[config.mk]
export PLATFORM = ihp-sg13g2
export DESIGN_NAME = pc_sequencer
export DESIGN_NICKNAME = d
export VERILOG_FILES = /design/src/rtl/pc_seq_pkg.sv /design/src/rtl/pc_sequencer_ret_stack.sv /design/src/rtl/pc_sequencer.sv
export SDC_FILE = /design/constraint.sdc
export NUM_CORES = 1
export LEC_CHECK = 0
export BUFFER_PORTS_ARGS = -buffer_cell sg13g2_buf_1
export CORE_MARGIN = 22
export CORE_UTILIZATION = 46
export DETAILED_ROUTE_END_ITERATION = 7
export PLACE_DENSITY_LB_ADDON = 0.15
export SYNTH_ARGS = -nofsm -noshare
export SYNTH_HDL_FRONTEND = slang
export SYNTH_HIERARCHICAL = 1
export SYNTH_SLANG_ARGS = --single-unit
[constraint.sdc]
create_clock -name clk -period 4.5 [get_ports clk]
set_input_delay 0.225 -clock clk [delete_from_list [all_inputs] [get_ports clk]]
set_output_delay 0.225 -clock clk [all_outputs]
set_load 0.005 [all_outputs]
[src/rtl/pc_seq_pkg.sv]
// Shared definitions for the PC sequencer: op encodings and the modular
// PC adder used for stepping, branching and return-address generation.
package pc_seq_pkg;

  // Working width of the adder. It must cover PC_W + 1 so that STEP can
  // be passed as a non-negative displacement. This limits PC_W to 32.
  localparam int MAX_W = 33;

  typedef enum logic [2:0] {
    OP_HOLD   = 3'd0,
    OP_NEXT   = 3'd1,
    OP_JUMP   = 3'd2,
    OP_BRANCH = 3'd3,
    OP_CALL   = 3'd4,
    OP_RET    = 3'd5
  } op_e;

  // Sign-extends the low deltaW bits of delta, adds it to base and reduces
  // the sum modulo 2^pcW. The result is {wrap, sum}. The wrap bit is set
  // when the exact sum leaves the range [0, 2^pcW).
  function automatic logic [MAX_W:0] addWrap(input logic [MAX_W-1:0] base,
                                             input logic [MAX_W-1:0] delta,
                                             input int deltaW,
                                             input int pcW);
    logic [MAX_W+1:0] highMask;
    logic [MAX_W+1:0] deltaWide;
    logic signed [MAX_W+1:0] ext;
    logic signed [MAX_W+1:0] sum;
    logic signed [MAX_W+1:0] lim;
    logic [MAX_W-1:0] res;
    logic sgn;
    highMask  = {(MAX_W+2){1'b1}} << deltaW;
    deltaWide = {2'b00, delta};
    sgn       = |(deltaWide & ((MAX_W+2)'(1) << (deltaW - 1)));
    ext       = sgn ? (deltaWide | highMask) : (deltaWide & ~highMask);
    sum       = $signed({2'b00, base}) + ext;
    lim       = (MAX_W+2)'(1) << pcW;
    res       = sum[MAX_W-1:0] & ~({MAX_W{1'b1}} << pcW);
    return {(sum < 0) || (sum >= lim), res};
  endfunction

endpackage

[src/rtl/pc_sequencer_ret_stack.sv]
// LIFO of return addresses. The fill count drives full and empty, so the
// slot pointer never wraps.
module ret_stack #(
  parameter int W     = 8,
  parameter int DEPTH = 4
) (
  input  logic         clk_i,
  input  logic         reset_i,
  input  logic         push_i,
  input  logic         pop_i,
  input  logic [W-1:0] data_i,
  output logic [W-1:0] top_o,
  output logic         full_o,
  output logic         empty_o
);

  localparam int CW = $clog2(DEPTH + 1);
  localparam int AW = (DEPTH > 1) ? $clog2(DEPTH) : 1;

  logic [W-1:0]  mem_q [2**AW];
  logic [CW-1:0] cnt_q;
  logic [CW-1:0] cnt_d;
  logic [AW-1:0] wrIdx;
  logic [AW-1:0] rdIdx;
  logic          doPush;
  logic          doPop;

  assign full_o  = (cnt_q == CW'(DEPTH));
  assign empty_o = (cnt_q == '0);
  assign doPush  = push_i && !full_o;
  assign doPop   = pop_i && !empty_o && !push_i;
  assign wrIdx   = AW'(cnt_q);
  assign rdIdx   = AW'(cnt_q - 1'b1);
  assign top_o   = mem_q[rdIdx];

  always_comb begin
    cnt_d = cnt_q;
    if (doPush) begin
      cnt_d = cnt_q + 1'b1;
    end else if (doPop) begin
      cnt_d = cnt_q - 1'b1;
    end
  end

  always_ff @(posedge clk_i) begin
    if (!reset_i) begin
      cnt_q <= '0;
    end else begin
      cnt_q <= cnt_d;
    end
  end

  // Entries are left untouched on reset. An emptied stack never reads them.
  always_ff @(posedge clk_i) begin
    if (reset_i && doPush) begin
      mem_q[wrIdx] <= data_i;
    end
  end

endmodule

[src/rtl/pc_sequencer.sv]
// Program-counter sequencer. It selects the next fetch address from step,
// jump, branch, call and return. It also tracks wrap and sticky stack errors.
module pc_sequencer
  import pc_seq_pkg::*;
#(
  parameter int              PC_W        = 8,
  parameter int              OFF_W       = 6,
  parameter int              STACK_DEPTH = 4,
  parameter logic [PC_W-1:0] RESET_VEC   = '0,
  parameter int              STEP        = 1
) (
  input  logic             clk,
  input  logic             reset,
  input  logic             en,
  input  logic [2:0]       op,
  input  logic [PC_W-1:0]  target,
  input  logic [OFF_W-1:0] offset,
  input  logic             cond,
  output logic [PC_W-1:0]  pc,
  output logic             stack_full,
  output logic             stack_empty,
  output logic             wrapped,
  output logic             err_ovf,
  output logic             err_udf
);

  logic [PC_W-1:0] pc_q, pc_d;
  logic            wrapped_q, wrapped_d;
  logic            errOvf_q, errOvf_d;
  logic            errUdf_q, errUdf_d;

  logic [MAX_W:0]  stepRes;
  logic [MAX_W:0]  branchRes;
  logic [PC_W-1:0] stepPc;
  logic            stepWrap;
  logic [PC_W-1:0] branchPc;
  logic            branchWrap;
  logic [PC_W-1:0] stackTop;
  logic            push;
  logic            pop;
  logic            unusedBits;

  assign stepRes    = addWrap(MAX_W'(pc_q), MAX_W'(STEP), PC_W + 1, PC_W);
  assign branchRes  = addWrap(MAX_W'(pc_q), MAX_W'(offset), OFF_W, PC_W);
  assign stepPc     = stepRes[PC_W-1:0];
  assign stepWrap   = stepRes[MAX_W];
  assign branchPc   = branchRes[PC_W-1:0];
  assign branchWrap = branchRes[MAX_W];
  assign unusedBits = ^{stepRes[MAX_W-1:PC_W], branchRes[MAX_W-1:PC_W]};

  ret_stack #(
    .W     (PC_W),
    .DEPTH (STACK_DEPTH)
  ) u_ret_stack (
    .clk_i   (clk),
    .reset_i (reset),
    .push_i  (push),
    .pop_i   (pop),
    .data_i  (stepPc),
    .top_o   (stackTop),
    .full_o  (stack_full),
    .empty_o (stack_empty)
  );

  // A CALL on a full stack and a RET on an empty stack both fall through to
  // a plain step. In that case the step's wrap rule still applies.
  always_comb begin
    pc_d      = pc_q;
    wrapped_d = 1'b0;
    errOvf_d  = errOvf_q;
    errUdf_d  = errUdf_q;
    push      = 1'b0;
    pop       = 1'b0;
    if (en) begin
      case (op_e'(op))
        OP_NEXT: begin
          pc_d      = stepPc;
          wrapped_d = stepWrap;
        end
        OP_JUMP: begin
          pc_d = target;
        end
        OP_BRANCH: begin
          pc_d      = cond ? branchPc : stepPc;
          wrapped_d = cond ? branchWrap : stepWrap;
        end
        OP_CALL: begin
          if (!stack_full) begin
            push = 1'b1;
            pc_d = target;
          end else begin
            pc_d      = stepPc;
            wrapped_d = stepWrap;
            errOvf_d  = 1'b1;
          end
        end
        OP_RET: begin
          if (!stack_empty) begin
            pop  = 1'b1;
            pc_d = stackTop;
          end else begin
            pc_d      = stepPc;
            wrapped_d = stepWrap;
            errUdf_d  = 1'b1;
          end
        end
        default: begin
          pc_d = pc_q;
        end
      endcase
    end
  end

  always_ff @(posedge clk) begin
    if (!reset) begin
      pc_q      <= RESET_VEC;
      wrapped_q <= 1'b0;
      errOvf_q  <= 1'b0;
      errUdf_q  <= 1'b0;
    end else begin
      pc_q      <= pc_d;
      wrapped_q <= wrapped_d;
      errOvf_q  <= errOvf_d;
      errUdf_q  <= errUdf_d;
    end
  end

  assign pc      = pc_q;
  assign wrapped = wrapped_q;
  assign err_ovf = errOvf_q;
  assign err_udf = errUdf_q;

endmodule

==> results of run 1 <==
-- how the worst min path moves through the flow --
| stage | startpoint | endpoint | slack, ns | depth (start not counted) |
|---|---|---|---|---|
| after floorplan | err_ovf$_SDFFE_PN0P_ | err_ovf$_SDFFE_PN0P_ | 0.27 | 2 |
| after global placement | err_ovf$_SDFFE_PN0P_ | err_ovf$_SDFFE_PN0P_ | 0.27 | 2 |
| final | en | wrapped$_SDFF_PN0_ | 0.21 | 3 |
| after detailed placement | err_ovf$_SDFFE_PN0P_ | err_ovf$_SDFFE_PN0P_ | 0.27 | 2 |
| after CTS | en | wrapped$_SDFF_PN0_ | 0.20 | 3 |
| after global routing | en | wrapped$_SDFF_PN0_ | 0.20 | 3 |
-- per-layer routing --
layer   vias up  GRT usage (%)  share of wire, %
Metal5        -              0                 0
Metal4        0              0               2.0
Metal3       39           9.16                44
Metal1     1257              -                 -
Metal2     1045           15.4                54
-- state kept, by name (all words and copies together), names as in the netlist --
signal and count:
err_udf 1, pc 8, u_ret_stack/mem_q 32, u_ret_stack/cnt_q 3, err_ovf 1, wrapped 1
-- power breakdown --
part | internal [mW] | switching, mW | total (mW)
sequential | 0.583 | 0.0113 | 0.595
combinational | 0.0421 | 0.0576 | 0.0997
clock | 0.0749 | 0.0905 | 0.166
total | 0.700 | 0.159 | 0.860
-- cell families after synthesis --
group | after synthesis | share of synthesized area (%)
AO/OA/AOI/OAI | 76 | 14.5
buffers and inverters | 38 | 6.67
AND/OR/NAND/NOR | 83 | 14.9
other | 2 | 0.274
XOR/XNOR | 14 | 3.83
multiplexers | 42 | 17.4
flip-flops | 46 | 42.5
-- cell type report --
type | count | area [sq um] | share of cell area [%]
multi-input combinational | 215 | 2680 | 45.7
clock inverter | 2 | 10.9 | 0.185
clock buffer | 9 | 131 | 2.22
inverter | 20 | 109 | 1.85
sequential | 46 | 2250 | 38.3
tie | 46 | 334 | 5.68
timing repair buffer | 49 | 356 | 6.05
-- placed cells by master (no fill, tap or decap), types with 2 or more instances in the layout --
cell,Yosys,final
nand2b_1,3,3
nand4_1,6,6
inv_1,20,22
mux2_1,34,34
nor3_2,2,2
nand3b_1,2,2
tiehi,2,46
a22oi_1,3,3
a221oi_1,8,8
nor3_1,3,3
and4_1,5,5
nand2_1,13,13
buf_1,7,49
o21ai_1,26,26
nor2b_1,8,8
dfrbpq_1,46,46
nor2_1,17,17
a21oi_1,31,31
or3_1,3,3
xor2_1,3,3
xnor2_1,11,11
mux4_1,8,8
buf_4,4,9
and2_1,2,2
nand3_1,15,15
a21o_1,8,8
-- per-stage QoR --
stage / hold WS (ns) / power, mW
6_report: 0.214 / 0.860
5_1_grt: 0.197 / 0.895
4_1_cts: 0.199 / 0.868
3_5_place_dp: 0.273 / 0.702
3_3_place_gp: 0.271 / 0.700
2_1_floorplan: 0.269 / 0.675
-- worst min-delay path, stage by stage --
cell	delay, ns
buf_1	0.08
nand3b_1	0.07
a21oi_1	0.04
==> impl_metrics.env, run 1 <==
export IMPL_ys_warn_count=4
export IMPL_cp_end_kind="register"
export IMPL_netlist_area_sq_um=5310
export IMPL_io_pin_count=34
export IMPL_vias_per_cell=6.05
export IMPL_cp_top_family="simple AND/OR/NAND/NOR gates"
export IMPL_crit_type="reg -> reg"
export IMPL_critPathArrivalTime_ns=1.84
export IMPL_cts_buffer_depth=2
export IMPL_r2r_setup_slack_ns=2.75
export IMPL_die_height_um=151
export IMPL_powerDensity_nw_per_um2=146
export IMPL_drtIter0Drc=121
export IMPL_cts_hold_buf=0
export IMPL_diodes=0
export IMPL_layout_nets=408
export IMPL_route_metal4_wl_um=192
export IMPL_cp_num_cells=8
export IMPL_antenna_found_initial=0
export IMPL_core_area_sq_um=11300
export IMPL_cts_root_buf="buf_4"
export IMPL_setup_viol=0
export IMPL_wl_metal3_um=4220
export IMPL_clock_sinks=46
export IMPL_place_ws_ns=2.53
export IMPL_maxCapViolCount=0
export IMPL_synth_most_common_cell="dfrbpq_1"
export IMPL_cts_setup_buffers=0
export IMPL_r2r_start="u_ret_stack/cnt_q[2]$_SDFFE_PN0P_"
export IMPL_slowest_delay_ns=0.31
export IMPL_cp_slowest_cell="nor3_1"
export IMPL_fin_skew_ns=0.00473
export IMPL_port_buffers=33
export IMPL_area_growth_pct=10.8
export IMPL_yosysTopAreaCell="dfrbpq_1"
export IMPL_r2r_cells=8
export IMPL_worst_slew_pin_slew_ns=0.686
export IMPL_ys_seq_elements=46
export IMPL_overflow=0
export IMPL_drv_fanout=0
export IMPL_grt_pass1_wl_um=15800
export IMPL_rows=28
export IMPL_cts_resized_gates=0
export IMPL_grtUsageTotal_pct=5.96
export IMPL_initial_core_util_pct=46.8
export IMPL_final_cell_area_sq_um=5880
export IMPL_p_leak_nw=362
export IMPL_syn_avg_cell_area_sq_um=17.6
export IMPL_netlist_top_cells_area="dfrbpq_1 42%, mux2_1 12%, mux4_1 5.7%"
export IMPL_r2r_end="pc[6]$_SDFFE_PN0P_"
export IMPL_gp_congestion=0.504
export IMPL_finalCoreUtilization_pct=51.9
export IMPL_die_x_um=151
export IMPL_numPlacedInstances=376
export IMPL_rsz0062_at_grt="no"
export IMPL_tap_cell_count=0
export IMPL_drv_slew=0
export IMPL_peakVddDrop_mv=0.934
export IMPL_cp_num_buf_inv=1
export IMPL_insertion_delay_ns=0.23
export IMPL_dr_pass1_iters=4
export IMPL_cts_buffers=9
export IMPL_synthTopCellsByCount="46 x dfrbpq_1, 34 x mux2_1, 31 x a21oi_1, 26 x o21ai_1, 20 x inv_1"
export IMPL_clk_pin_slew_ns=0.05
export IMPL_routedWlPerCell_um=25.1
export IMPL_layoutNonFillerInstCount=387
export IMPL_htree_levels=3
export IMPL_vias=2341
export IMPL_slew_headroom_pct=72.6
export IMPL_setup_slack_ns=2.75
export IMPL_cts_tree="done"
export IMPL_hold_class="in -> reg"
export IMPL_synth_main_ff_cell="dfrbpq_1"
export IMPL_critPathLaunchType="register"
export IMPL_syn_inst=301
export IMPL_dpl_cell_area_sq_um=5740
export IMPL_drive_gt1_share_pct=3.10
export IMPL_finalCritPeriodShare_pct=38.8
export IMPL_critical_path_endpoint="pc[6]$_SDFFE_PN0P_"
export IMPL_remaining_drc_errors=0
export IMPL_status="finished clean"
export IMPL_synthDistinctLibCells=32
export IMPL_hold_viol=0
export IMPL_hpwl_um=7640
export IMPL_wl_metal2_um=5280
export IMPL_critPathRequiredTime_ns=4.60
export IMPL_ys_seq_area_share_pct=42.5
export IMPL_ant_nets=0
export IMPL_finalCriticalPeriod_ns=1.75
export IMPL_grt_max_degree=9
export IMPL_fin_setup_tns_ns=0
export IMPL_path_cells="inv_1, nor3_1, mux2_1, nor2b_1, a21oi_1, a221oi_1, and4_1, nor4_2"
export IMPL_path_max_fanout=7
export IMPL_die_area_sq_um=22900
export IMPL_synth_top_area_share_pct=42.5
export IMPL_critical_path_startpoint="u_ret_stack/cnt_q[2]$_SDFFE_PN0P_"
export IMPL_totalWireLength_um=9700
export IMPL_fmax_mhz=573
export IMPL_grt_pass1_vias=2447
export IMPL_n_fill_cell=656
Note: power is estimated with default switching activity, not from simulation.
==> run 2, diff against run 1 <==
==> constraint.sdc (replaced) <==
create_clock -name clk -period 1.5 [get_ports clk]
set_input_delay 0.075 -clock clk [delete_from_list [all_inputs] [get_ports clk]]
set_output_delay 0.075 -clock clk [all_outputs]
set_load 0.005 [all_outputs]
==> impl_metrics.env, run 2 (same netlist as run 1, synthesis figures left out) <==
export IMPL_overflow=0
export IMPL_powerDensity_nw_per_um2=428
export IMPL_slew_headroom_pct=88.7
export IMPL_path_cells="buf_1, inv_1, a21o_1, o21ai_1, buf_1, nand3_1, a221oi_1, nor4_2"
export IMPL_largest_reg_flops=32
export IMPL_cts_hold_buf=0
export IMPL_fmax_mhz=716
export IMPL_switching_share_pct=18.4
export IMPL_status="finished clean"
export IMPL_io_pin_count=34
export IMPL_hpwl_um=7600
export IMPL_wl_metal3_um=4190
export IMPL_hold_class="in -> reg"
export IMPL_r2r_cells=8
export IMPL_n_fill_cell=650
export IMPL_finalCriticalPeriod_ns=1.40
export IMPL_cp_end_kind="register"
export IMPL_wl_metal2_um=5070
export IMPL_die_x_um=151
export IMPL_regArea_sq_um=2260
export IMPL_area_growth_pct=13.6
export IMPL_vias_per_cell=5.87
export IMPL_rows=28
export IMPL_antenna_found_initial=0
export IMPL_critPathArrivalTime_ns=1.51
export IMPL_peakVddDrop_mv=3.92
export IMPL_min_path_cells=3
export IMPL_hold_viol=0
export IMPL_multiInputGateArea_sq_um=2690
export IMPL_rsz0062_at_grt="yes"
export IMPL_final_cell_mix="63 x buf_1, 46 x tiehi, 45 x dfrbpq_1"
export IMPL_clock_sinks=46
export IMPL_cp_common_cell="buf_1"
export IMPL_die_area_sq_um=22900
export IMPL_route_metal4_wl_um=230
export IMPL_tap_cell_count=0
export IMPL_r2r_setup_slack_ns=0.10
export IMPL_insertion_delay_ns=0.23
export IMPL_power_switching_uw=476
export IMPL_setup_viol=0
export IMPL_cp_slowest_cell="a221oi_1"
export IMPL_grtUsageTotal_pct=5.72
export IMPL_drive_gt1_share_pct=4.44
export IMPL_fin_setup_tns_ns=0
export IMPL_path_max_fanout=8
export IMPL_grt_pass1_vias=2428
export IMPL_core_area_sq_um=11300
export IMPL_finalCritPeriodShare_pct=93.1
export IMPL_numPlacedInstances=393
export IMPL_htree_levels=3
export IMPL_cts_tree="done"
export IMPL_layout_nets=426
export IMPL_ant_nets=0
export IMPL_layoutNonFillerInstCount=405
export IMPL_fin_skew_ns=0.00621
export IMPL_maxCapViolCount=0
export IMPL_dr_pass1_iters=4
export IMPL_pwr_share_clk_pct=19.2
export IMPL_power_frac_seq_pct=69.0
export IMPL_gp_congestion=0.508
export IMPL_regMostFlops="u_ret_stack/mem_q"
export IMPL_final_common_cell="buf_1"
export IMPL_diodes=0
export IMPL_totalWireLength_um=9490
export IMPL_cts_buffer_depth=2
export IMPL_clk_pin_slew_ns=0.05
export IMPL_crit_type="reg -> reg"
export IMPL_die_height_um=151
export IMPL_min_from="en"
export IMPL_critPathRequiredTime_ns=1.62
export IMPL_critPathLaunchType="register"
export IMPL_worstHoldEndpoint="wrapped$_SDFF_PN0_"
export IMPL_r2r_start="pc[1]$_SDFFE_PN0P_"
export IMPL_slowest_delay_ns=0.24
export IMPL_highest_layer="Metal4"
export IMPL_initial_core_util_pct=46.8
export IMPL_drv_slew=0
export IMPL_p_leak_nw=354
export IMPL_port_buffers=33
export IMPL_cts_root_buf="buf_4"
export IMPL_vias=2376
export IMPL_cts_buffers=9
export IMPL_remaining_drc_errors=0
export IMPL_drv_fanout=0
export IMPL_grt_pass1_wl_um=15100
export IMPL_grt_max_degree=9
export IMPL_routedWlPerCell_um=23.4
export IMPL_comb_power_share_pct=11.9
export IMPL_hold_ws_ns=0.0533
export IMPL_r2r_end="pc[6]$_SDFFE_PN0P_"
export IMPL_drtIter0Drc=80
export IMPL_intPower_mw=2.11
export IMPL_worst_slew_pin_slew_ns=0.284
-- run 2: metal layers --
| metal | GRT usage (%) | vias to the layer above |
|---|---|---|
| Metal5 | 0 | - |
| Metal4 | 0 | 0 |
| Metal3 | 8.79 | 30 |
| Metal2 | 14.8 | 1054 |
| Metal1 | - | 1292 |
-- run 2: layout make-up --
class                   instances  share of cell area (%)
flip-flops and latches         46                    37.4
inverters                      20                    1.81
tie cells                      46                    5.54
clock inverters                 2                   0.181
repair buffers                 67                    8.28
clock buffers                   9                    2.17
multi-input cells             215                    44.6
-- run 2: worst max path at each step --
stage / start / to / slack (ns) / cells after the start
5_1_grt: pc[1]$_SDFFE_PN0P_ / pc[6]$_SDFFE_PN0P_ / -0.03 / 8
3_5_place_dp: pc[0]$_SDFFE_PN0P_ / pc[6]$_SDFFE_PN0P_ / 0.05 / 7
2_1_floorplan: u_ret_stack/cnt_q[1]$_SDFFE_PN0P_ / pc[6]$_SDFFE_PN0P_ / 0.11 / 9
4_1_cts: pc[0]$_SDFFE_PN0P_ / pc[6]$_SDFFE_PN0P_ / 0.04 / 7
6_report: pc[1]$_SDFFE_PN0P_ / pc[6]$_SDFFE_PN0P_ / 0.10 / 8
3_3_place_gp: pc[0]$_SDFFE_PN0P_ / pc[6]$_SDFFE_PN0P_ / 0.04 / 7
-- run 2: critical path, delay by kind of cell (launching register included) --
kind                   cells  cell delay [ns]
AO/OA/AOI/OAI              3             0.49
buffers and inverters      3             0.39
flip-flops                 1             0.19
AND/OR/NAND/NOR            2             0.21
-- run 2: what timing repair did --
item,CTS,global route
setup endpoints to repair,0,20
setup buffers,0,1
gates resized for setup,0,1
-- run 2: power by group through the flow --
stage / clock [mW] / sequential, mW / combinational, mW
2_1_floorplan: 0 / 1.80 / 0.229
3_3_place_gp: 0 / 1.80 / 0.303
3_5_place_dp: 0 / 1.81 / 0.305
4_1_cts: 0.514 / 1.78 / 0.306
5_1_grt: 0.558 / 1.79 / 0.342
6_report: 0.495 / 1.78 / 0.306
-- run 2: metrics by stage --
step / setup slack [ns] / utilization [%] / power [mW] / area, sq um
after CTS: 0.0397 / 53.1 / 2.60 / 6010
after detailed placement: 0.0548 / 51.8 / 2.11 / 5870
after global placement: 0.0392 / 51.8 / 2.11 / 5870
after global routing: -0.0297 / 53.2 / 2.69 / 6030
after floorplan: 0.109 / - / 2.03 / 5630
final: 0.104 / 53.2 / 2.58 / 6030
==> run 3, diff against run 2 <==
--- a/config.mk
+++ b/config.mk
@@ -6,6 +6,7 @@
 export NUM_CORES = 1
 export LEC_CHECK = 0
 export BUFFER_PORTS_ARGS = -buffer_cell sg13g2_buf_1
+export CORE_ASPECT_RATIO = 0.5
 export CORE_MARGIN = 22
 export CORE_UTILIZATION = 46
 export DETAILED_ROUTE_END_ITERATION = 7
==> impl_metrics.env, run 3 (same netlist as run 1, synthesis figures left out) <==
export IMPL_place_ws_ns=0.100
export IMPL_port_buffers=33
export IMPL_initial_core_util_pct=48.7
export IMPL_layout_nets=430
export IMPL_rsz0062_at_grt="no"
export IMPL_comb_power_share_pct=11.0
export IMPL_area_growth_pct=16.2
export IMPL_path_max_fanout=6
export IMPL_antenna_found_initial=0
export IMPL_cts_buffers=9
export IMPL_status="finished clean"
export IMPL_grt_max_degree=9
export IMPL_cts_hold_buf=0
export IMPL_intPower_mw=2.34
export IMPL_clk_pin_slew_ns=0.03
export IMPL_setup_viol=0
export IMPL_diodes=0
export IMPL_finalCritPeriodShare_pct=92.1
export IMPL_die_height_um=120
export IMPL_drtIter0Drc=122
export IMPL_regMostFlops="u_ret_stack/mem_q"
export IMPL_finalCriticalPeriod_ns=1.38
export IMPL_die_area_sq_um=23500
export IMPL_n_fill_cell=607
export IMPL_gp_congestion=0.516
export IMPL_tap_cell_count=0
export IMPL_rows=19
export IMPL_slew_headroom_pct=81.8
export IMPL_grt_pass1_wl_um=16100
export IMPL_pwr_share_clk_pct=26.4
export IMPL_setup_slack_ns=0.119
export IMPL_ant_nets=0
export IMPL_critPathArrivalTime_ns=1.44
export IMPL_crit_type="reg -> reg"
export IMPL_power_frac_seq_pct=62.7
export IMPL_cts_root_buf="buf_8"
export IMPL_peakVddDrop_mv=5.58
export IMPL_p_leak_nw=322
export IMPL_final_cell_mix="63 x buf_1, 46 x dfrbpq_1, 46 x tiehi"
export IMPL_largest_reg_flops=32
export IMPL_io_pin_count=34
export IMPL_drv_fanout=0
export IMPL_powerDensity_nw_per_um2=464
export IMPL_power_switching_uw=525
export IMPL_hold_viol=0
export IMPL_cts_tree="done"
export IMPL_grt_pass1_vias=2558
export IMPL_overflow=0
export IMPL_htree_levels=3
export IMPL_critPathLaunchType="register"
export IMPL_hpwl_um=8020
export IMPL_insertion_delay_ns=0.17
export IMPL_dr_pass1_iters=4
export IMPL_final_common_cell="buf_1"
export IMPL_cp_end_kind="register"
export IMPL_maxCapViolCount=0
export IMPL_vias=2387
export IMPL_grtUsageTotal_pct=5.96
export IMPL_clock_sinks=46
export IMPL_core_area_sq_um=10900
export IMPL_hold_class="in -> reg"
export IMPL_vias_per_cell=5.84
export IMPL_remaining_drc_errors=0
export IMPL_switching_share_pct=18.3
export IMPL_die_x_um=196
export IMPL_routedWlPerCell_um=24.6
export IMPL_cts_buffer_depth=2
export IMPL_fmax_mhz=724
export IMPL_worst_slew_pin_slew_ns=0.457
export IMPL_totalWireLength_um=10100
export IMPL_fin_setup_tns_ns=0
export IMPL_drv_slew=0
export IMPL_fin_skew_ns=0.00507
export IMPL_power_total_mw=2.86
export IMPL_critPathRequiredTime_ns=1.56
export IMPL_drive_gt1_share_pct=5.13
[run 3: changes by cell type in the layout (fill, tap and decap cells not counted)]
cell	change
buf_2	+2
buf_4	-8
buf_8	+10
dfrbpq_1	+1
dfrbpq_2	-1
[run 3: final cells by class]
type                            instances  area, sq um  area share [%]
Timing Repair Buffer                   71          555            9.01
Clock inverter                          2         10.9           0.177
Tie cell                               46          334            5.41
Sequential cell                        46         2250            36.6
Inverter                               20          109            1.77
Clock buffer                            9          212            3.44
Multi-Input combinational cell        215         2690            43.6
[run 3: worst max-delay path, stage by stage, from the launching register on]
cell and delay (ns):
dfrbpq_1 0.27, buf_1 0.14, mux4_1 0.26, a21oi_1 0.09
o21ai_1 0.11, nor3_1 0.17, nand4_1 0.14, and4_1 0.11
[run 3: final timing paths]
| path | start | to | slack (ns) | cells after the start |
|---|---|---|---|---|
| setup reg to reg | u_ret_stack/cnt_q[0]$_SDFFE_PN0P_ | pc[7]$_SDFFE_PN0P_ | 0.12 | 7 |
| setup / recovery | u_ret_stack/cnt_q[0]$_SDFFE_PN0P_ | pc[7]$_SDFFE_PN0P_ | 0.12 | 7 |
| hold / removal | en | wrapped$_SDFF_PN0_ | 0.11 | 3 |
| hold reg to reg | err_ovf$_SDFFE_PN0P_ | err_ovf$_SDFFE_PN0P_ | 0.28 | 2 |
[run 3: routing by layer]
layer / track usage, % / vias to the layer above / routed length [um]
Metal5: 0 / - / 1
Metal4: 0 / 2 / 127
Metal3: 10.5 / 30 / 4950
Metal2: 13.8 / 1053 / 4980
Metal1: - / 1302 / -
[run 3: what timing repair did]
action | in CTS | in global routing
setup endpoints to repair | 0 | 2
setup buffers | 0 | 2
resized for setup | 0 | 1
[run 3: per-stage QoR]
step / cell area (sq um) / utilization, % / std cells / hold WS, ns
CTS: 6150 / 56.4 / 407 / 0.104
finish: 6170 / 56.6 / 409 / 0.111
floorplan: 5630 / - / 345 / 0.160
global route: 6170 / 56.6 / 409 / 0.121
detailed placement: 5920 / 54.4 / 396 / 0.278
global placement: 5920 / 54.4 / 396 / 0.272
[run 3: power by group through the flow]
stage          Combinational, mW  Sequential (mW)  Clock, mW
6_report                   0.314             1.79      0.754
5_1_grt                    0.351             1.80      0.817
4_1_cts                    0.311             1.79      0.779
3_5_place_dp               0.309             1.81          0
3_3_place_gp               0.303             1.81          0
2_1_floorplan              0.229             1.80          0
